This run uses the ASAP7 PDK with modified .lib files. The gates' delay, capacitance and power values were changed, so the results differ from those of the original ASAP7. The other PDK files (.lef, .gds, wire RC) are unchanged.

`src/rtl/ex_div_stage_if.sv`:
```
// EX-stage bundle: ID/EX operands and flush in, EX/MEM result, HI/LO strobe and stall request out.
interface ex_div_stage_if #(
  parameter int DATA_W   = 32,
  parameter int ALUOP_W  = 8,
  parameter int ALUSEL_W = 3,
  parameter int ADDR_W   = 5
);
  logic [ALUOP_W-1:0]  ex_aluop;
  logic [ALUSEL_W-1:0] ex_alusel;
  logic [DATA_W-1:0]   ex_reg1;
  logic [DATA_W-1:0]   ex_reg2;
  logic [ADDR_W-1:0]   ex_wd;
  logic                ex_wreg;
  logic                annul_i;
  logic [ADDR_W-1:0]   wd_o;
  logic                wreg_o;
  logic [DATA_W-1:0]   wdata_o;
  logic                whilo_o;
  logic [DATA_W-1:0]   hi_o;
  logic [DATA_W-1:0]   lo_o;
  logic                stallreq_o;

  modport master (
    output ex_aluop, ex_alusel, ex_reg1, ex_reg2, ex_wd, ex_wreg, annul_i,
    input  wd_o, wreg_o, wdata_o, whilo_o, hi_o, lo_o, stallreq_o
  );

  modport slave (
    input  ex_aluop, ex_alusel, ex_reg1, ex_reg2, ex_wd, ex_wreg, annul_i,
    output wd_o, wreg_o, wdata_o, whilo_o, hi_o, lo_o, stallreq_o
  );
endinterface

```
`src/rtl/ex_div_stage.sv`:
```
// EX stage: logic/add/sub/slt resolve in 0 cycles; DIV/DIVU use a restoring divider, stall for 1+DATA_W cycles
// (1 for a zero divisor) and strobe HI/LO in the following cycle; annul_i drops the stall at once.
module ex_div_stage #(
  parameter int DATA_W   = 32,
  parameter int ALUOP_W  = 8,
  parameter int ALUSEL_W = 3,
  parameter int ADDR_W   = 5
) (
  input logic           clk,
  input logic           rst,
  ex_div_stage_if.slave bus
);
  localparam int CNT_W = $clog2(DATA_W);

  localparam logic [ALUOP_W-1:0] OP_AND  = ALUOP_W'(8'h24);
  localparam logic [ALUOP_W-1:0] OP_OR   = ALUOP_W'(8'h25);
  localparam logic [ALUOP_W-1:0] OP_XOR  = ALUOP_W'(8'h26);
  localparam logic [ALUOP_W-1:0] OP_NOR  = ALUOP_W'(8'h27);
  localparam logic [ALUOP_W-1:0] OP_ADDU = ALUOP_W'(8'h21);
  localparam logic [ALUOP_W-1:0] OP_SUBU = ALUOP_W'(8'h23);
  localparam logic [ALUOP_W-1:0] OP_SLT  = ALUOP_W'(8'h2A);
  localparam logic [ALUOP_W-1:0] OP_DIV  = ALUOP_W'(8'h1A);
  localparam logic [ALUOP_W-1:0] OP_DIVU = ALUOP_W'(8'h1B);

  localparam logic [ALUSEL_W-1:0] SEL_LOGIC = ALUSEL_W'(3'b001);
  localparam logic [ALUSEL_W-1:0] SEL_ARITH = ALUSEL_W'(3'b100);

  typedef enum logic [1:0] {S_IDLE, S_BUSY, S_DONE} state_t;

  state_t            state;
  logic [CNT_W-1:0]  cnt;
  logic [DATA_W-1:0] quot;
  logic [DATA_W-1:0] dvs;
  logic [DATA_W-1:0] rem;
  logic              neg_q;
  logic              neg_r;
  logic [DATA_W-1:0] hi_r;
  logic [DATA_W-1:0] lo_r;

  logic              is_div;
  logic              is_signed;
  logic [DATA_W-1:0] abs_a;
  logic [DATA_W-1:0] abs_b;
  logic [DATA_W:0]   shifted;
  logic [DATA_W:0]   diff;
  logic              step_ok;
  logic [DATA_W-1:0] step_rem;
  logic [DATA_W-1:0] step_quot;
  logic [DATA_W-1:0] fin_q;
  logic [DATA_W-1:0] fin_r;
  logic              last_step;
  logic [DATA_W-1:0] wdata;

  assign is_div    = (bus.ex_aluop == OP_DIV) || (bus.ex_aluop == OP_DIVU);
  assign is_signed = (bus.ex_aluop == OP_DIV);
  assign abs_a     = (is_signed && bus.ex_reg1[DATA_W-1]) ? -bus.ex_reg1 : bus.ex_reg1;
  assign abs_b     = (is_signed && bus.ex_reg2[DATA_W-1]) ? -bus.ex_reg2 : bus.ex_reg2;

  // One restoring step: remainder stays below the divisor, so DATA_W+1 bits hold the trial difference.
  assign shifted   = {rem, quot[DATA_W-1]};
  assign diff      = shifted - {1'b0, dvs};
  assign step_ok   = ~diff[DATA_W];
  assign step_rem  = step_ok ? diff[DATA_W-1:0] : shifted[DATA_W-1:0];
  assign step_quot = {quot[DATA_W-2:0], step_ok};
  assign fin_q     = neg_q ? -step_quot : step_quot;
  assign fin_r     = neg_r ? -step_rem : step_rem;
  assign last_step = (cnt == CNT_W'(DATA_W-1));

  always_ff @(posedge clk or negedge rst) begin
    if (!rst) begin
      state <= S_IDLE;
      cnt   <= '0;
      quot  <= '0;
      dvs   <= '0;
      rem   <= '0;
      neg_q <= 1'b0;
      neg_r <= 1'b0;
      hi_r  <= '0;
      lo_r  <= '0;
    end else if (bus.annul_i) begin
      state <= S_IDLE;
      cnt   <= '0;
    end else begin
      case (state)
        S_IDLE: begin
          if (is_div) begin
            neg_q <= is_signed && (bus.ex_reg1[DATA_W-1] ^ bus.ex_reg2[DATA_W-1]);
            neg_r <= is_signed && bus.ex_reg1[DATA_W-1];
            quot  <= abs_a;
            dvs   <= abs_b;
            rem   <= '0;
            cnt   <= '0;
            if (bus.ex_reg2 == '0) begin
              // Zero divisor skips iteration: HI gets the raw dividend, LO all ones.
              hi_r  <= bus.ex_reg1;
              lo_r  <= '1;
              state <= S_DONE;
            end else begin
              state <= S_BUSY;
            end
          end
        end
        S_BUSY: begin
          rem  <= step_rem;
          quot <= step_quot;
          cnt  <= cnt + CNT_W'(1);
          if (last_step) begin
            hi_r  <= fin_r;
            lo_r  <= fin_q;
            state <= S_DONE;
          end
        end
        S_DONE:  state <= S_IDLE;
        default: state <= S_IDLE;
      endcase
    end
  end

  always_comb begin
    wdata = '0;
    case (bus.ex_alusel)
      SEL_LOGIC: begin
        case (bus.ex_aluop)
          OP_AND:  wdata = bus.ex_reg1 & bus.ex_reg2;
          OP_OR:   wdata = bus.ex_reg1 | bus.ex_reg2;
          OP_XOR:  wdata = bus.ex_reg1 ^ bus.ex_reg2;
          OP_NOR:  wdata = ~(bus.ex_reg1 | bus.ex_reg2);
          default: wdata = '0;
        endcase
      end
      SEL_ARITH: begin
        case (bus.ex_aluop)
          OP_ADDU: wdata = bus.ex_reg1 + bus.ex_reg2;
          OP_SUBU: wdata = bus.ex_reg1 - bus.ex_reg2;
          OP_SLT:  wdata = {{(DATA_W-1){1'b0}}, ($signed(bus.ex_reg1) < $signed(bus.ex_reg2))};
          default: wdata = '0;
        endcase
      end
      default: wdata = '0;
    endcase
  end

  assign bus.wd_o       = rst ? bus.ex_wd : '0;
  assign bus.wreg_o     = rst && bus.ex_wreg && !is_div;
  assign bus.wdata_o    = rst ? wdata : '0;
  assign bus.whilo_o    = rst && (state == S_DONE) && !bus.annul_i;
  assign bus.hi_o       = hi_r;
  assign bus.lo_o       = lo_r;
  assign bus.stallreq_o = rst && !bus.annul_i &&
                          (((state == S_IDLE) && is_div) || (state == S_BUSY));
endmodule

```
`src/flat_wrapper.sv`:
```
// flat-port wrapper written by rule: the top's interface ports become plain ports
module ex_div_stage_flat 
#(
  parameter int DATA_W   = 32,
  parameter int ALUOP_W  = 8,
  parameter int ALUSEL_W = 3,
  parameter int ADDR_W   = 5
)
  (clk, rst, bus_ex_aluop, bus_ex_alusel, bus_ex_reg1, bus_ex_reg2, bus_ex_wd, bus_ex_wreg, bus_annul_i, bus_wd_o, bus_wreg_o, bus_wdata_o, bus_whilo_o, bus_hi_o, bus_lo_o, bus_stallreq_o);
  ex_div_stage_if #(.DATA_W(DATA_W), .ALUOP_W(ALUOP_W), .ALUSEL_W(ALUSEL_W), .ADDR_W(ADDR_W)) bus_i ();
  input logic clk;
  input logic rst;
  input wire logic [$bits(bus_i.ex_aluop)-1:0] bus_ex_aluop;
  input wire logic [$bits(bus_i.ex_alusel)-1:0] bus_ex_alusel;
  input wire logic [$bits(bus_i.ex_reg1)-1:0] bus_ex_reg1;
  input wire logic [$bits(bus_i.ex_reg2)-1:0] bus_ex_reg2;
  input wire logic [$bits(bus_i.ex_wd)-1:0] bus_ex_wd;
  input wire logic [$bits(bus_i.ex_wreg)-1:0] bus_ex_wreg;
  input wire logic [$bits(bus_i.annul_i)-1:0] bus_annul_i;
  output wire logic [$bits(bus_i.wd_o)-1:0] bus_wd_o;
  output wire logic [$bits(bus_i.wreg_o)-1:0] bus_wreg_o;
  output wire logic [$bits(bus_i.wdata_o)-1:0] bus_wdata_o;
  output wire logic [$bits(bus_i.whilo_o)-1:0] bus_whilo_o;
  output wire logic [$bits(bus_i.hi_o)-1:0] bus_hi_o;
  output wire logic [$bits(bus_i.lo_o)-1:0] bus_lo_o;
  output wire logic [$bits(bus_i.stallreq_o)-1:0] bus_stallreq_o;
  assign bus_i.ex_aluop = bus_ex_aluop;
  assign bus_i.ex_alusel = bus_ex_alusel;
  assign bus_i.ex_reg1 = bus_ex_reg1;
  assign bus_i.ex_reg2 = bus_ex_reg2;
  assign bus_i.ex_wd = bus_ex_wd;
  assign bus_i.ex_wreg = bus_ex_wreg;
  assign bus_i.annul_i = bus_annul_i;
  assign bus_wd_o = bus_i.wd_o;
  assign bus_wreg_o = bus_i.wreg_o;
  assign bus_wdata_o = bus_i.wdata_o;
  assign bus_whilo_o = bus_i.whilo_o;
  assign bus_hi_o = bus_i.hi_o;
  assign bus_lo_o = bus_i.lo_o;
  assign bus_stallreq_o = bus_i.stallreq_o;
  ex_div_stage #(.DATA_W(DATA_W), .ALUOP_W(ALUOP_W), .ALUSEL_W(ALUSEL_W), .ADDR_W(ADDR_W)) u_core (.clk(clk), .rst(rst), .bus(bus_i));
endmodule
```
`config.mk`:
```
export PLATFORM = asap7
export DESIGN_NAME = ex_div_stage_flat
export DESIGN_NICKNAME = d
export VERILOG_FILES = /design/src/rtl/ex_div_stage_if.sv /design/src/rtl/ex_div_stage.sv /design/src/flat_wrapper.sv
export SDC_FILE = /design/constraint.sdc
export NUM_CORES = 1
export LEC_CHECK = 0
export BC_NLDM_LIB_FILES = /design/modified/asap7sc7p5t_AO_RVT_FF_nldm_211120.lib /design/modified/asap7sc7p5t_INVBUF_RVT_FF_nldm_220122.lib /design/modified/asap7sc7p5t_OA_RVT_FF_nldm_211120.lib /design/modified/asap7sc7p5t_SIMPLE_RVT_FF_nldm_211120.lib /design/modified/asap7sc7p5t_SEQ_RVT_FF_nldm_220123.lib
export BUFFER_PORTS_ARGS = -buffer_cell BUFx2_ASAP7_75t_R
export CAP_MARGIN = 5
export CORE_MARGIN = 0.75
export CORE_UTILIZATION = 65
export CORNER = BC
export DETAILED_ROUTE_END_ITERATION = 6
export GPL_TIMING_DRIVEN = 0
export MAX_ROUTING_LAYER = M5
export PLACE_DENSITY = 0.93
export SYNTH_ARGS = -nofsm -noshare
export SYNTH_HDL_FRONTEND = slang
export SYNTH_SLANG_ARGS = --single-unit
```
`constraint.sdc`:
```
# times in ps, capacitances in fF
create_clock -name clk -period 1950 [get_ports clk]
set_input_delay 390 -clock clk [delete_from_list [all_inputs] [get_ports clk]]
set_output_delay 390 -clock clk [all_outputs]
set_load 2 [all_outputs]
```
`asap7_excerpts/config.mk`:
```
# From asap7/config.mk (excerpt)
# The design's config.mk overrides what is set with ?=.
export DONT_USE_CELLS          = *x1p*_ASAP7* *xp*_ASAP7*
export DONT_USE_CELLS          += SDF* ICG*
export PLACE_DENSITY ?= 0.60
export MIN_ROUTING_LAYER       ?= M2
export MIN_CLK_ROUTING_LAYER   ?= M4
export MAX_ROUTING_LAYER       ?= M7
```
`asap7_excerpts/tech.lef`:
```
# From asap7/lef/asap7_tech_1x_201209.lef (excerpt)
LAYER M1
  TYPE ROUTING ;
  DIRECTION VERTICAL ;
  PITCH 0.036 ;
  WIDTH 0.018 ;
END M1
LAYER M2
  TYPE ROUTING ;
  DIRECTION HORIZONTAL ;
  WIDTH 0.018 ;
  PITCH 0.045 0.036 ;
END M2
LAYER M3
  TYPE ROUTING ;
  DIRECTION VERTICAL ;
  PITCH 0.036 ;
  WIDTH 0.018 ;
END M3
LAYER M4
  TYPE ROUTING ;
  DIRECTION HORIZONTAL ;
  PITCH 0.048 ;
  WIDTH 0.024 ;
END M4
LAYER M5
  TYPE ROUTING ;
  DIRECTION VERTICAL ;
  PITCH 0.048 ;
  WIDTH 0.024 ;
END M5
LAYER M6
  TYPE ROUTING ;
  DIRECTION HORIZONTAL ;
  PITCH 0.064 ;
  WIDTH 0.032 ;
END M6
LAYER M7
  TYPE ROUTING ;
  DIRECTION VERTICAL ;
  PITCH 0.064 ;
  WIDTH 0.032 ;
  TYPE ROUTING ;
  DIRECTION VERTICAL ;
END M7
# From asap7/lef/asap7sc7p5t_28_R_1x_220121a.lef (excerpt)
SITE asap7sc7p5t
  CLASS CORE ;
  SIZE 0.054 BY 0.270 ;
END asap7sc7p5t
```
`asap7_excerpts/setRC.tcl`:
```
# From asap7/setRC.tcl (excerpt)
# Resistance in kohm and capacitance in fF, per um of wire. Final timing uses extracted values instead.
set_layer_rc -layer M2 -resistance 4.62311E-02 -capacitance 1.84542E-01
set_layer_rc -layer M3 -resistance 3.63251E-02 -capacitance 1.53955E-01
set_layer_rc -layer M4 -resistance 2.03083E-02 -capacitance 1.89434E-01
set_layer_rc -layer M5 -resistance 1.93005E-02 -capacitance 1.71593E-01
set_layer_rc -layer M6 -resistance 1.18619E-02 -capacitance 1.76146E-01
set_layer_rc -layer M7 -resistance 1.25311E-02 -capacitance 1.47030E-01
set_wire_rc -signal -resistance 3.23151E-02 -capacitance 1.73323E-01
set_wire_rc -clock -resistance 5.13971E-02 -capacitance 1.44549E-01
```
`asap7_excerpts/modified/cells.lib`:
```
/* Modified .lib (not the original ASAP7 values) */
/* An excerpt, not the whole library; the values are the modified ones that the flow read. Cells:
   for some kinds of gate, the type with the most instances after synthesis of the first run. Some
   cells of the worst setup path after synthesis of the first run are included. Some of that path's
   arcs have their delay table, with only the index points near the path's slews and loads. Where
   several tables fit an arc's edges, the slowest sets its delay; tables that set no delay on this
   path are left out. The other tables are samples, cut to their first index points. Units and
   nominal conditions, the same in each file, are given once. Everything else is left out. */
/* /design/modified/asap7sc7p5t_AO_RVT_FF_nldm_211120.lib (modified) */
library (asap7sc7p5t_AO_RVT_FF_nldm_211120) {
  delay_model : table_lookup;
  capacitive_load_unit (1,ff);
  leakage_power_unit : "1pW";
  time_unit : "1ps";
  voltage_unit : "1V";
  input_threshold_pct_fall : 50;
  input_threshold_pct_rise : 50;
  nom_voltage : 0.77;
  output_threshold_pct_fall : 50;
  output_threshold_pct_rise : 50;
  slew_lower_threshold_pct_fall : 10;
  slew_lower_threshold_pct_rise : 10;
  slew_upper_threshold_pct_fall : 90;
  slew_upper_threshold_pct_rise : 90;
  lu_table_template (delay_template_7x7_x1) {
    variable_1 : input_net_transition;
    variable_2 : total_output_net_capacitance;
  }
  cell (AO21x1_ASAP7_75t_R) {
    area : 0.08748;
    leakage_power () {
      value : 42.6479;
    }
    pin (Y) {
      direction : output;
      function : "(A1 * A2) + (B)";
    }
    pin (A1) {
      direction : input;
      capacitance : 0.713009;
      rise_capacitance : 0.713009;
      fall_capacitance : 0.703337;
    }
    pin (A2) {
      direction : input;
      capacitance : 0.729299;
      rise_capacitance : 0.729299;
      fall_capacitance : 0.729101;
    }
    pin (B) {
      direction : input;
      capacitance : 0.729632;
      rise_capacitance : 0.720841;
      fall_capacitance : 0.729632;
    }
  }
  cell (AO22x1_ASAP7_75t_R) {
    area : 0.13122;
    pin (Y) {
      direction : output;
      function : "(A1 * A2) + (B1 * B2)";
      timing () {
        related_pin : "B1";
        timing_sense : positive_unate;
        timing_type : combinational;
        when : "(!A1 * A2 * B2)";
        cell_rise (delay_template_7x7_x1) {
          index_1 ("5, 10");
          index_2 ("0.72, 1.44");
          values ( \
            "17.7274, 20.6876", \
            "18.804, 21.7586" \
          );
        }
      }
    }
    pin (A1) {
      direction : input;
      capacitance : 0.477389;
      rise_capacitance : 0.477389;
      fall_capacitance : 0.47712;
    }
    pin (A2) {
      direction : input;
      capacitance : 0.518757;
      rise_capacitance : 0.512388;
      fall_capacitance : 0.518757;
    }
    pin (B1) {
      direction : input;
      capacitance : 0.505409;
      rise_capacitance : 0.505409;
      fall_capacitance : 0.499438;
    }
    pin (B2) {
      direction : input;
      capacitance : 0.536048;
      rise_capacitance : 0.536048;
      fall_capacitance : 0.535385;
    }
  }
}
/* /design/modified/asap7sc7p5t_INVBUF_RVT_FF_nldm_220122.lib (modified) */
library (asap7sc7p5t_INVBUF_RVT_FF_nldm_211120) {
  lu_table_template (delay_template_7x7_x1) {
    variable_1 : input_net_transition;
    variable_2 : total_output_net_capacitance;
  }
  cell (BUFx2_ASAP7_75t_R) {
    area : 0.0729;
    leakage_power () {
      value : 69.5829;
    }
    pin (Y) {
      direction : output;
      function : "A";
      timing () {
        related_pin : "A";
        timing_sense : positive_unate;
        timing_type : combinational;
        cell_rise (delay_template_7x7_x1) {
          index_1 ("5, 10, 20");
          index_2 ("2.88, 5.76, 11.52, 23.04");
          values ( \
            "11.5108, 14.6276, 20.5252, 32.119", \
            "12.6782, 15.797, 21.6935, 33.284", \
            "14.7442, 17.855, 23.7507, 35.3494" \
          );
        }
      }
    }
    pin (A) {
      direction : input;
      capacitance : 0.536649;
      rise_capacitance : 0.536649;
      fall_capacitance : 0.536337;
    }
  }
  cell (INVx1_ASAP7_75t_R) {
    area : 0.04374;
    leakage_power () {
      value : 18.9174;
    }
    pin (Y) {
      direction : output;
      function : "!A";
      timing () {
        related_pin : "A";
        timing_sense : negative_unate;
        timing_type : combinational;
        cell_fall (delay_template_7x7_x1) {
          index_1 ("10, 20");
          index_2 ("2.88, 5.76, 11.52");
          values ( \
            "15.3491, 24.2657, 42.1952", \
            "19.3845, 28.6864, 46.4878" \
          );
        }
      }
    }
    pin (A) {
      direction : input;
      capacitance : 0.683716;
      rise_capacitance : 0.683678;
      fall_capacitance : 0.683716;
    }
  }
}
/* /design/modified/asap7sc7p5t_OA_RVT_FF_nldm_211120.lib (modified) */
library (asap7sc7p5t_OA_RVT_FF_nldm_211120) {
  lu_table_template (delay_template_7x7_x1) {
    variable_1 : input_net_transition;
    variable_2 : total_output_net_capacitance;
  }
  cell (OA21x2_ASAP7_75t_R) {
    area : 0.10206;
    leakage_power () {
      value : 66.3001;
    }
    pin (Y) {
      direction : output;
      function : "(A1 * B) + (A2 * B)";
    }
    pin (A1) {
      direction : input;
      capacitance : 0.500869;
      rise_capacitance : 0.494197;
      fall_capacitance : 0.500869;
    }
    pin (A2) {
      direction : input;
      capacitance : 0.525277;
      rise_capacitance : 0.525277;
      fall_capacitance : 0.525221;
    }
    pin (B) {
      direction : input;
      capacitance : 0.51542;
      rise_capacitance : 0.51542;
      fall_capacitance : 0.509694;
    }
  }
  cell (OA221x2_ASAP7_75t_R) {
    area : 0.23328;
    pin (Y) {
      direction : output;
      function : "(A1 * B1 * C) + (A1 * B2 * C) + (A2 * B1 * C) + (A2 * B2 * C)";
      timing () {
        related_pin : "A2";
        timing_sense : positive_unate;
        timing_type : combinational;
        when : "(!A1 * B1 * B2 * C)";
        cell_fall (delay_template_7x7_x1) {
          index_1 ("5, 10");
          index_2 ("1.44, 2.88, 5.76");
          values ( \
            "35.5344, 39.2633, 45.2521", \
            "37.2102, 40.9566, 46.9298" \
          );
        }
      }
    }
    pin (A1) {
      direction : input;
      capacitance : 0.779054;
      rise_capacitance : 0.779054;
      fall_capacitance : 0.772614;
    }
    pin (A2) {
      direction : input;
      capacitance : 0.830258;
      rise_capacitance : 0.830258;
      fall_capacitance : 0.817088;
    }
    pin (B1) {
      direction : input;
      capacitance : 0.763607;
      rise_capacitance : 0.763607;
      fall_capacitance : 0.757959;
    }
    pin (B2) {
      direction : input;
      capacitance : 0.817274;
      rise_capacitance : 0.817274;
      fall_capacitance : 0.805271;
    }
    pin (C) {
      direction : input;
      capacitance : 0.798335;
      rise_capacitance : 0.797023;
      fall_capacitance : 0.798335;
    }
  }
}
/* /design/modified/asap7sc7p5t_SIMPLE_RVT_FF_nldm_211120.lib (modified) */
library (asap7sc7p5t_SIMPLE_RVT_FF_nldm_250407) {
  lu_table_template (delay_template_7x7) {
    variable_1 : input_net_transition;
    variable_2 : total_output_net_capacitance;
  }
  power_lut_template (power_template_7x7) {
    variable_1 : input_transition_time;
    variable_2 : total_output_net_capacitance;
  }
  cell (AND2x2_ASAP7_75t_R) {
    area : 0.08748;
    cell_leakage_power : 47.5225;
    leakage_power () {
      value : 47.5225;
    }
    pin (Y) {
      direction : output;
      function : "(A * B)";
      timing () {
        related_pin : "A";
        timing_sense : positive_unate;
        timing_type : combinational;
        cell_rise (delay_template_7x7) {
          index_1 ("5, 10");
          index_2 ("1.44, 2.88, 5.76");
          values ( \
            "12.1676, 14.2511, 17.8451", \
            "12.9798, 15.0613, 18.6505" \
          );
        }
      }
      internal_power () {
        related_pin : "B";
        rise_power (power_template_7x7) {
          index_1 ("5, 10");
          index_2 ("1.44, 2.88, 5.76");
          values ( \
            "0.612122, 0.632563, 0.652238", \
            "0.602867, 0.620734, 0.642399" \
          );
        }
      }
    }
    pin (A) {
      direction : input;
      capacitance : 0.588148;
      rise_capacitance : 0.588148;
      fall_capacitance : 0.576405;
    }
    pin (B) {
      direction : input;
      capacitance : 0.600091;
      rise_capacitance : 0.599185;
      fall_capacitance : 0.600091;
    }
  }
  cell (MAJx2_ASAP7_75t_R) {
    area : 0.13122;
    cell_leakage_power : 67.5153;
    leakage_power () {
      value : 67.5153;
    }
    pin (Y) {
      direction : output;
      function : "(A * B) + (A * C) + (B * C)";
      timing () {
        related_pin : "C";
        timing_sense : positive_unate;
        timing_type : combinational;
        when : "(!A * B)";
        cell_fall (delay_template_7x7) {
          index_1 ("10, 20");
          index_2 ("1.44, 2.88");
          values ( \
            "21.2494, 23.843", \
            "23.7406, 26.3287" \
          );
        }
      }
    }
    pin (A) {
      direction : input;
      capacitance : 0.620484;
      rise_capacitance : 0.620484;
      fall_capacitance : 0.620196;
    }
    pin (B) {
      direction : input;
      capacitance : 1.17566;
      rise_capacitance : 1.16527;
      fall_capacitance : 1.17566;
    }
    pin (C) {
      direction : input;
      capacitance : 1.01244;
      rise_capacitance : 1.01004;
      fall_capacitance : 1.01244;
    }
  }
  cell (NAND2x1_ASAP7_75t_R) {
    area : 0.08748;
    cell_leakage_power : 47.4648;
    leakage_power () {
      value : 47.4648;
    }
    pin (Y) {
      direction : output;
      function : "(!A) + (!B)";
      timing () {
        related_pin : "A";
        timing_sense : negative_unate;
        timing_type : combinational;
        cell_rise (delay_template_7x7) {
          index_1 ("5, 10");
          index_2 ("0.72, 1.44");
          values ( \
            "9.61613, 12.0989", \
            "11.6485, 14.1462" \
          );
        }
      }
    }
    pin (A) {
      direction : input;
      capacitance : 1.10056;
      rise_capacitance : 1.10056;
      fall_capacitance : 1.06622;
    }
    pin (B) {
      direction : input;
      capacitance : 1.10216;
      rise_capacitance : 1.10052;
      fall_capacitance : 1.10216;
    }
  }
  cell (NOR2x1_ASAP7_75t_R) {
    area : 0.08748;
    cell_leakage_power : 22.9365;
    leakage_power () {
      value : 22.9365;
    }
    pin (Y) {
      direction : output;
      function : "(!A * !B)";
      timing () {
        related_pin : "A";
        timing_sense : negative_unate;
        timing_type : combinational;
        cell_rise (delay_template_7x7) {
          index_1 ("5, 10");
          index_2 ("0.72, 1.44");
          values ( \
            "7.41358, 9.47765", \
            "8.74522, 10.8752" \
          );
        }
      }
    }
    pin (A) {
      direction : input;
      capacitance : 0.99139;
      rise_capacitance : 0.958003;
      fall_capacitance : 0.99139;
    }
    pin (B) {
      direction : input;
      capacitance : 1.00481;
      rise_capacitance : 1.00481;
      fall_capacitance : 1.00303;
    }
  }
  cell (OR3x1_ASAP7_75t_R) {
    area : 0.08748;
    cell_leakage_power : 47.3244;
    leakage_power () {
      value : 47.3244;
    }
    pin (Y) {
      direction : output;
      function : "(A) + (B) + (C)";
      timing () {
        related_pin : "A";
        timing_sense : positive_unate;
        timing_type : combinational;
        cell_rise (delay_template_7x7) {
          index_1 ("5, 10, 20");
          index_2 ("0.72, 1.44, 2.88");
          values ( \
            "11.3835, 13.7554, 18.201", \
            "12.9871, 15.362, 19.8162", \
            "15.1775, 17.5866, 22.1017" \
          );
        }
      }
    }
    pin (A) {
      direction : input;
      capacitance : 0.699454;
      rise_capacitance : 0.699454;
      fall_capacitance : 0.69814;
    }
    pin (B) {
      direction : input;
      capacitance : 0.65611;
      rise_capacitance : 0.643562;
      fall_capacitance : 0.65611;
    }
    pin (C) {
      direction : input;
      capacitance : 0.691507;
      rise_capacitance : 0.677484;
      fall_capacitance : 0.691507;
    }
  }
  cell (TIEHIx1_ASAP7_75t_R) {
    area : 0.04374;
    cell_leakage_power : 0.44972;
    leakage_power () {
      value : 0.44972;
    }
    pin (H) {
      direction : output;
      function : "1";
    }
  }
  cell (XNOR2x2_ASAP7_75t_R) {
    area : 0.16038;
    cell_leakage_power : 134.298;
    leakage_power () {
      value : 134.298;
    }
    pin (Y) {
      direction : output;
      function : "(A * B) + (!A * !B)";
      internal_power () {
        related_pin : "B";
        rise_power (power_template_7x7) {
          index_1 ("5, 10");
          index_2 ("1.44, 2.88");
          values ( \
            "0.909695, 0.924051", \
            "0.901004, 0.914501" \
          );
        }
      }
    }
    pin (A) {
      direction : input;
      capacitance : 1.03895;
      rise_capacitance : 1.0328;
      fall_capacitance : 1.03895;
    }
    pin (B) {
      direction : input;
      capacitance : 0.973766;
      rise_capacitance : 0.973766;
      fall_capacitance : 0.881488;
    }
  }
  cell (XOR2x2_ASAP7_75t_R) {
    area : 0.16038;
    pin (Y) {
      direction : output;
      function : "(A * !B) + (!A * B)";
      timing () {
        related_pin : "B";
        timing_sense : non_unate;
        timing_type : combinational;
        cell_rise (delay_template_7x7) {
          index_1 ("5, 10, 20, 40");
          index_2 ("1.44, 2.88");
          values ( \
            "21.6182, 24.0008", \
            "23.1068, 25.4962", \
            "25.8006, 28.1879", \
            "29.8308, 32.2074" \
          );
        }
      }
    }
    pin (A) {
      direction : input;
      capacitance : 0.955993;
      rise_capacitance : 0.88197;
      fall_capacitance : 0.955993;
    }
    pin (B) {
      direction : input;
      capacitance : 1.03847;
      rise_capacitance : 1.03847;
      fall_capacitance : 1.03219;
    }
  }
}
/* /design/modified/asap7sc7p5t_SEQ_RVT_FF_nldm_220123.lib (modified) */
library (asap7sc7p5t_SEQ_RVT_FF_nldm_220123) {
  lu_table_template (delay_template_7x7) {
    variable_1 : input_net_transition;
    variable_2 : total_output_net_capacitance;
  }
  power_lut_template (passive_power_template_7x1) {
    variable_1 : input_transition_time;
  }
  cell (DFFASRHQNx1_ASAP7_75t_R) {
    area : 0.37908;
    leakage_power () {
      value : 156.35;
    }
    pin (QN) {
      direction : output;
      function : "IQN";
      timing () {
        related_pin : "CLK";
        timing_sense : non_unate;
        timing_type : rising_edge;
        cell_rise (delay_template_7x7) {
          index_1 ("5, 10, 20");
          index_2 ("0.72, 1.44, 2.88");
          values ( \
            "32.1412, 35.2139, 40.2857", \
            "33.4593, 36.5409, 41.6151", \
            "35.8151, 38.897, 43.9708" \
          );
        }
      }
    }
    pin (CLK) {
      direction : input;
      capacitance : 0.513215;
      rise_capacitance : 0.513215;
      fall_capacitance : 0.513017;
      internal_power () {
        when : "(!D * !RESETN * !SETN * !QN)";
        rise_power (passive_power_template_7x1) {
          index_1 ("5, 10");
          values ( \
            "0.30105, 0.296694" \
          );
        }
      }
    }
    pin (D) {
      direction : input;
      capacitance : 0.635898;
      rise_capacitance : 0.635898;
      fall_capacitance : 0.632921;
    }
    pin (RESETN) {
      direction : input;
      capacitance : 0.818967;
      rise_capacitance : 0.818967;
      fall_capacitance : 0.816309;
    }
    pin (SETN) {
      direction : input;
      capacitance : 1.18775;
      rise_capacitance : 1.18535;
      fall_capacitance : 1.18775;
    }
    ff (IQN,IQNN) {
      clear : "!SETN";
      clocked_on : "CLK";
      next_state : "!D";
      preset : "!RESETN";
    }
  }
}
```
# results with the modified .lib
# --- Cells and area after synthesis of the first run, for the excerpt's cell types ---
synth_cells_by_type:
  columns: ["lib_cell", "count", "area_um2"]
  rows:
  - ["INVx1", 223, 9.754]
  - ["AND2x2", 210, 18.371]
  - ["AO21x1", 207, 18.108]
  - ["BUFx2", 200, 14.580]
  - ["XNOR2x2", 173, 27.746]
  - ["DFFASRHQNx1", 169, 64.065]
  - ["OA21x2", 155, 15.819]
  - ["OR3x1", 136, 11.897]
  - ["NAND2x1", 124, 10.848]
  - ["MAJx2", 94, 12.335]
  - ["NOR2x1", 58, 5.074]
  - ["XOR2x2", 51, 8.179]
  - ["AO22x1", 17, 2.231]
  - ["OA221x2", 1, 0.233]
  - ["TIEHIx1", 1, 0.044]
  - ["other types (30)", 634, 75.903]
  - ["total", 2453, 295.187]

# --- Cell delays on the worst setup path before layout of the first run ---
# Ideal clock, no wire load.
synth_launch:
  kind: "input to output"
  port_arrival_ps: 390.0
synth_path_arcs:
  columns: ["lib_cell", "pins", "edges", "input_transition_ps", "fanout", "load_cap_fF", "cell_delay_ps", "t_out_ps"]
  rows:
  - ["BUFx2", "A to Y", "rise to rise", 0.0, 9, 6.24, 14.0, 404.0]
  - ["INVx1", "A to Y", "rise to fall", 16.2, 4, 3.57, 20.0, 424.0]
  - ["AO31x2", "B to Y", "fall to fall", 27.7, 2, 1.91, 25.2, 449.2]
  - ["AO31x2", "A2 to Y", "fall to fall", 9.9, 1, 0.82, 16.8, 466.0]
  - ["OA221x2", "A2 to Y", "fall to fall", 6.6, 2, 1.23, 35.5, 501.5]
  - ["AO221x1", "C to Y", "fall to fall", 12.7, 2, 0.86, 27.4, 528.9]
  - ["OA211x2", "B to Y", "fall to fall", 11.2, 2, 1.07, 35.6, 564.5]
  - ["OA211x2", "A2 to Y", "fall to fall", 13.7, 2, 1.31, 32.5, 597.1]
  - ["AO21x1", "A1 to Y", "fall to fall", 14.6, 2, 1.34, 22.4, 619.4]
  - ["AO221x1", "B2 to Y", "fall to fall", 12.0, 4, 2.94, 33.5, 652.9]
  - ["AO21x1", "A2 to Y", "fall to fall", 22.9, 3, 2.58, 27.4, 680.3]
  - ["AO21x1", "A1 to Y", "fall to fall", 19.0, 1, 1.01, 22.7, 703.0]
  - ["MAJx2", "C to Y", "fall to fall", 10.4, 2, 2.29, 22.9, 725.9]
  - ["XOR2x2", "B to Y", "fall to rise", 11.2, 1, 0.51, 21.9, 747.7]
  - ["AO22x1", "B1 to Y", "rise to rise", 5.7, 1, 0.73, 17.9, 765.7]
  - ["AO21x1", "A2 to Y", "rise to rise", 10.9, 1, 2.00, 21.0, 786.7]
synth_path_end:
  arrival_time_ps: 786.7
  t_required_ps: 1560.0
  path_slack_ps: 773.3

# results with the modified .lib
==> flow_summary.json, run 1 <==
{
  "run_status": "complete, no violations",
  "start_of_the_worst_register_to_register_path": "u_core.dvs[0]$_DFFE_PN0P_",
  "skew_ps": 5.24,
  "critical_path.startpoint_type": "input port",
  "worstSkewPairLatency_ps": 47,
  "route.detailed.wl_per_inst_um": 2.95,
  "top_level_ports": 188,
  "wl_m2_mm": 2.34,
  "period_share_pct": 64.0,
  "first_global_vias": 22860,
  "ff2ff_setup_slack_ps": 1369,
  "synth.ff_latch_count": 169,
  "layout.nets": 2878,
  "critical_path_peak_fanout": 8,
  "initial_core_utilization_pct": 65.9,
  "max-cap-violations": 0,
  "cts.reportedPaths.clkPinSlew_ps": 9,
  "timing.max_slew.rel_slack_pct": 44.7,
  "synth_area_leaders": "DFFASRHQNx1_ASAP7_75t_R (22%), XNOR2x2_ASAP7_75t_R (9.4%), AND2x2_ASAP7_75t_R (6.2%), AO21x1_ASAP7_75t_R (6.1%), OA211x2_ASAP7_75t_R (5.7%)",
  "globalplace.congestion": 0.753,
  "totalNegativeSetupSlack_ps": 0,
  "drcViolationCount": 0,
  "ctsRootBufferMaster": "BUFx8_ASAP7_75t_R",
  "critical_path_required_ps": 1560,
  "post_route_cells_drive_above_1_share_pct": 47.0,
  "worst_setup_path_startpoint": "bus_ex_reg1[1]",
  "cts-htree-levels": 4,
  "overall_overflow_remaining_after_global_route": 0,
  "library_cell_with_the_largest_summed_area_after_synthesis": "DFFASRHQNx1_ASAP7_75t_R",
  "post_cts.resized_instances": 0,
  "grt_setup_unrepaired": "false",
  "worst_hold_startpoint": "u_core.bus.lo_o[25]$_DFFE_PN0P_",
  "chipWidth_um": 22.8,
  "routed-via-count": 26334,
  "cts_num_sinks": 169,
  "drt_first_iter_violations": 794,
  "cts_max_path_buffers": 2,
  "synth_seq_area_share_pct": 21.7,
  "m4RoutedLength_mm": 1.71,
  "ys_types": 45,
  "footprint_of_the_multi_input_gates_um2": 206,
  "leading_cell_type_in_the_layout_fill_and_taps_excluded": "BUFx2_ASAP7_75t_R",
  "report.final.hold_viol_count": 0,
  "worstPathArrival_ps": 859,
  "synth_area_per_cell_um2": 0.120,
  "antenna_violation_net_count_after_detailed_routing": 0,
  "finalSetupViolations": 0,
  "post_synth_inst_count": 2453,
  "layout_common_cells": "BUFx2_ASAP7_75t_R (348), INVx1_ASAP7_75t_R (223), AND2x2_ASAP7_75t_R (210)",
  "die_y_um": 22.8,
  "totalWireLength_mm": 8.74,
  "fillerInstances": 2064,
  "synth-main-ff-cell": "DFFASRHQNx1_ASAP7_75t_R",
  "cts_inserted_buffers": 17,
  "grt_first_pass_wirelength_mm": 12.8,
  "final-max-slew-violation-count": 0,
  "route.detailed.vias_per_inst": 8.90,
  "synth_warnings": 1,
  "ir_worst_vdd_mv": 2.34,
  "path_type_of_the_worst_setup_path": "in -> out",
  "m3RoutedLength_mm": 4.29,
  "timing.critical_path.to_type": "primary output",
  "worst_slew_pin_slew_ps": 177,
  "grt_usage_pct": 25.4,
  "hold_path.class": "reg -> reg",
  "design.die.area_um2": 520,
  "detailedPlacementHpwl_mm": 6.86,
  "power.leakage_uw": 0.142,
  "fmax_mhz": 801,
  "floorplan.core_area_um2": 448,
  "number_of_buffers_inserted_by_post_cts_setup_repair": 0,
  "pwr_density_cell_nw_per_um2": 3870,
  "register_area_um2": 64.1,
  "flow.area_growth_from_synthesis_pct": 11.2,
  "cts_tree": "done",
  "fp-row-count": 78,
  "holdBufCountCts": 0,
  "pin_count_of_the_biggest_net_entering_global_routing": 71,
  "hold_worst_slack_ps": 36.8,
  "buffer_ports.inserted": 149,
  "post-synth-top-area-fraction_pct": 21.7,
  "min_period_ps": 1249,
  "netlist_area_um2": 295,
  "detailedRoute.firstPassIterationCount": 5,
  "num_antenna_cells": 0,
  "async_reset_ff_share_pct": 100
}
logic make-up (layout without fill, tap and decap cells):
group           count (synthesis)  in the layout  share of synthesized area [%]
compound gates                780            780                           30.1
simple gates                  749            749                           23.0
buf+inv                       433            616                           8.59
xor+xnor                      224            224                           12.2
flops                         169            169                           21.7
fa+ha+maj                      97             97                           4.39
other cells                     1            169                         0.0148
state kept, by name, summed over array words and instances (netlist names):
register	cells
u_core.bus.hi_o	32
u_core.quot	32
u_core.rem	32
u_core.neg_q	1
u_core.bus.lo_o	32
u_core.neg_r	1
u_core.dvs	32
u_core.state	2
u_core.cnt	5
path summary, 6_finish.rpt:
check,end,cells after the start
max,bus_wdata_o[31],18
min,u_core.bus.lo_o[25]$_DFFE_PN0P_,1
max reg2reg,u_core.bus.hi_o[25]$_DFFE_PN0P_,21
min reg2reg,u_core.bus.lo_o[25]$_DFFE_PN0P_,1
max in group asynchronous,u_core.bus.hi_o[12]$_DFFE_PN0P_,2
min in group asynchronous,u_core.dvs[20]$_DFFE_PN0P_,1
cell type report:
type                       instances  share of cell area (%)
buffer                           209                    4.73
clock buffer                      17                    1.62
clock inverter                    15                    1.32
inverter                         224                    3.00
multi-input combinational       1850                    62.7
sequential                       169                    19.5
tap                              156                    1.39
tie                              169                    2.25
timing repair buffer             151                    3.51
Yosys cell counts, drive strengths merged (36+ instances only):
| cell type | count |
|---|---|
| AOI21 | 83 |
| AND2 | 211 |
| OAI21 | 36 |
| OA211 | 145 |
| DFFASRHQN | 169 |
| OR3 | 137 |
| BUF | 209 |
| AO21 | 207 |
| OR2 | 56 |
| OA21 | 155 |
| NAND2 | 124 |
| INV | 224 |
| XNOR2 | 173 |
| AND3 | 83 |
| MAJ | 94 |
| NOR2 | 58 |
| XOR2 | 51 |
report_power, final:
| part | total [uW] | leakage, uW | internal (uW) | switching [uW] |
|---|---|---|---|---|
| Combinational | 892 | 0.121 | 410 | 483 |
| Sequential | 212 | 0.0162 | 157 | 54.8 |
| Clock | 167 | 0.00555 | 89.9 | 77.2 |
| Total | 1270 | 0.142 | 657 | 615 |
per-stage QoR:
step / cells / instance area, um2 / setup slack [ps] / power [uW] / utilization [%]
3_5_place_dp: 2928 / 319 / 715 / 1080 / 71.1
6_report: 2960 / 328 / 701 / 1270 / 73.3
4_1_cts: 2960 / 328 / 714 / 1250 / 73.3
2_1_floorplan: 2621 / 303 / 773 / 964 / -
5_1_grt: 2960 / 328 / 697 / 1300 / 73.3
3_3_place_gp: 2926 / 318 / 717 / 1070 / 71.0
worst max-delay path, stage by stage:
cell and delay [ps]:
BUFx2_ASAP7_75t_R 11, BUFx2_ASAP7_75t_R 17, INVx1_ASAP7_75t_R 41, AO31x2_ASAP7_75t_R 38
AOI22x1_ASAP7_75t_R 13, OA21x2_ASAP7_75t_R 29, OA21x2_ASAP7_75t_R 27, OA211x2_ASAP7_75t_R 34
OA211x2_ASAP7_75t_R 35, AO21x1_ASAP7_75t_R 25, AO221x1_ASAP7_75t_R 40, AO21x1_ASAP7_75t_R 32
AO21x1_ASAP7_75t_R 24, MAJx2_ASAP7_75t_R 24, XOR2x2_ASAP7_75t_R 23, AO22x1_ASAP7_75t_R 19
AO21x1_ASAP7_75t_R 17, BUFx2_ASAP7_75t_R 11
metal layers:
layer	up-vias	global-route usage [%]	share of wire, %
M6	0	-	0
M2	13857	41.5	27
M3	2970	40.5	49
M5	0	5.53	4.6
M4	448	7.60	20
M1	9059	-	-
M7	-	-	0
Power figures use the tool's default switching activity.
==> run 2: changes to the inputs <==
--- a/config.mk
+++ b/config.mk
@@ -9,12 +9,12 @@
 export BUFFER_PORTS_ARGS = -buffer_cell BUFx2_ASAP7_75t_R
 export CAP_MARGIN = 5
 export CORE_MARGIN = 0.75
-export CORE_UTILIZATION = 65
+export CORE_UTILIZATION = 62
 export CORNER = BC
 export DETAILED_ROUTE_END_ITERATION = 6
 export GPL_TIMING_DRIVEN = 0
 export MAX_ROUTING_LAYER = M5
-export PLACE_DENSITY = 0.93
+export PLACE_DENSITY = 0.9
 export SYNTH_ARGS = -nofsm -noshare
 export SYNTH_HDL_FRONTEND = slang
 export SYNTH_SLANG_ARGS = --single-unit
==> constraint.sdc (replaced) <==
# times in ps, capacitances in fF
create_clock -name clk -period 1226 [get_ports clk]
set_input_delay 245.2 -clock clk [delete_from_list [all_inputs] [get_ports clk]]
set_output_delay 245.2 -clock clk [all_outputs]
set_load 2 [all_outputs]
# results with the modified .lib
==> run 2 against run 1 <==
Net effect: via count barely moved; cell area fell by 0.39%; utilization fell by 3.7 points; die area rose by 4.5%; flip-flop and latch count did not move; sequential power rose by 59%; non-clock buffer count did not move; setup slack got worse by 430 ps; global-route usage fell by 0.79 points; cell count rose by 0.14%; largest cell class unchanged.
==> flow_summary.json, run 2 (synthesis results as in run 1) <==
{
  "cts_inserted_buffers": 17,
  "pwr_density_cell_nw_per_um2": 6120,
  "worstSkewPairLatency_ps": 55,
  "cp.buffers_inverters": 4,
  "hold_path.class": "reg -> reg",
  "grt_usage_pct": 24.6,
  "chipWidth_um": 23.3,
  "die_y_um": 23.3,
  "ctsRootBufferMaster": "BUFx8_ASAP7_75t_R",
  "drt_first_iter_violations": 778,
  "design.die.area_um2": 544,
  "report.final.hold_viol_count": 0,
  "cts-htree-levels": 4,
  "leading_cell_type_in_the_layout_fill_and_taps_excluded": "BUFx2_ASAP7_75t_R",
  "critical_path_required_ps": 981,
  "path_cells": "BUFx2 > BUFx2 > INVx1 > AO31x2 > AOI22x1 > OA21x2 > OA21x2 > OA211x2 > OA211x2 > AO21x1 > AO221x1 > AO21x1 > AO21x1 > MAJx2 > XOR2x2 > AO22x1 > AO21x1 > BUFx2",
  "ir_worst_vdd_mv": 3.34,
  "grt_setup_unrepaired": "false",
  "route.detailed.vias_per_inst": 8.88,
  "skew_ps": 14.0,
  "m3RoutedLength_mm": 4.21,
  "drcViolationCount": 0,
  "wl_m2_mm": 2.45,
  "initial_core_utilization_pct": 62.8,
  "final.setup.worst_slack_ps": 268,
  "num_antenna_cells": 0,
  "layout.nets": 2878,
  "totalWireLength_mm": 8.69,
  "m4RoutedLength_mm": 1.65,
  "grt_first_pass_wirelength_mm": 12.7,
  "comb_power_share_pct": 70.8,
  "layout_common_cells": "BUFx2_ASAP7_75t_R (348), INVx1_ASAP7_75t_R (223), AND2x2_ASAP7_75t_R (210)",
  "finalSetupViolations": 0,
  "critical-path-top-cell-by-count": "AO21x1_ASAP7_75t_R",
  "max-cap-violations": 0,
  "cts_num_sinks": 169,
  "pin_count_of_the_biggest_net_entering_global_routing": 78,
  "post_cts.resized_instances": 0,
  "timing.critical_path.to_type": "primary output",
  "crit_path_top_delay_cell": "AO221x1_ASAP7_75t_R",
  "dpl_cell_area_um2": 319,
  "antenna_violation_net_count_after_detailed_routing": 0,
  "worst_path_dominant_cell_family": "compound AO/OA/AOI/OAI gates",
  "flow.area_growth_from_synthesis_pct": 10.8,
  "floorplan.core_area_um2": 470,
  "critical_path_peak_fanout": 8,
  "overall_overflow_remaining_after_global_route": 0,
  "sw_frac_of_total_pct": 47.9,
  "number_of_buffers_inserted_by_post_cts_setup_repair": 0,
  "min_period_ps": 958,
  "max_stage_delay_ps": 40,
  "detailedRoute.firstPassIterationCount": 5,
  "cts_max_path_buffers": 2,
  "globalplace.congestion": 0.757,
  "internal-power_uw": 1040,
  "worst_slew_pin_slew_ps": 169,
  "route.detailed.wl_per_inst_um": 2.93,
  "final_cells": 2964,
  "power_frac_seq_pct": 16.8,
  "post-place-ws_ps": 279,
  "period_share_pct": 78.1,
  "buffer_ports.inserted": 149,
  "fp-row-count": 80,
  "totalNegativeSetupSlack_ps": 0,
  "routed-via-count": 26311,
  "final-max-slew-violation-count": 0,
  "path_type_of_the_worst_setup_path": "in -> out",
  "cts.reportedPaths.clkPinSlew_ps": 8,
  "critical_path.startpoint_type": "input port",
  "power.leakage_uw": 0.142,
  "final_cell_area_um2": 327,
  "top_level_ports": 188,
  "ff2ff_setup_slack_ps": 649,
  "fmax_mhz": 1040,
  "netSwitchingPower_uw": 959,
  "first_global_vias": 22838,
  "holdBufCountCts": 0,
  "worstPathArrival_ps": 713,
  "clkPwrFrac_pct": 12.3,
  "cts_tree": "done",
  "post_route_cells_drive_above_1_share_pct": 47.0,
  "placed_cells": 2932,
  "run_status": "complete, no violations",
  "timing.max_slew.rel_slack_pct": 47.3,
  "detailedPlacementHpwl_mm": 6.86
}
run 2: path summary, 6_finish.rpt:
check / depth (start not counted) / start / end
max: 18 / bus_ex_reg1[1] / bus_wdata_o[31]
max in group asynchronous: 3 / rst / u_core.bus.lo_o[21]$_DFFE_PN0P_
min reg2reg: 1 / u_core.bus.lo_o[10]$_DFFE_PN0P_ / u_core.bus.lo_o[10]$_DFFE_PN0P_
min in group asynchronous: 1 / rst / u_core.dvs[16]$_DFFE_PN0P_
max reg2reg: 21 / u_core.dvs[0]$_DFFE_PN0P_ / u_core.bus.hi_o[19]$_DFFE_PN0P_
min: 1 / u_core.bus.lo_o[10]$_DFFE_PN0P_ / u_core.bus.lo_o[10]$_DFFE_PN0P_
run 2: layer usage:
layer  part of all wire, %  track usage (%)  vias up
M1                       -                -     9059
M2                      28             41.0    13775
M3                      48             39.0     3085
M4                      19             7.14      392
M5                     4.4             5.18        0
M6                       0                -        0
M7                       0                -        -
run 2: cell type report:
| class | count | area, um2 |
|---|---|---|
| multi-input combinational | 1850 | 206 |
| fill | 2245 | 143 |
| sequential | 169 | 64.1 |
| buffer | 209 | 15.5 |
| timing repair buffer | 151 | 11.5 |
| inverter | 224 | 9.84 |
| tie | 169 | 7.39 |
| clock buffer | 18 | 5.42 |
| tap | 160 | 4.67 |
| clock inverter | 14 | 2.84 |
run 2: power by group through the flow:
stage               combinational [uW]  sequential [uW]  clock [uW]
finish                            1420              337         247
global route                      1450              340         252
CTS                               1390              334         244
detailed placement                1390              336           0
global placement                  1360              335           0
floorplan                         1210              319           0
run 2: worst register-to-register path: cells and delay by family (launching register included):
family                     cells  stage delay [ps]
AOI/OAI and AO/OA              9              222
and+or+nand+nor                4              114
adders and majority gates      2               51
buffers and inverters          5              114
xor gates and xnor gates       1               23
DFF                            1               43
run 2: stage by stage:
step           hold slack [ps]  util (%)  power [uW]
2_1_floorplan             35.0         -        1530
3_3_place_gp              36.1      67.7        1700
3_5_place_dp              36.4      67.8        1720
4_1_cts                   36.5      69.6        1970
5_1_grt                   37.2      69.6        2040
6_report                  36.4      69.6        2000
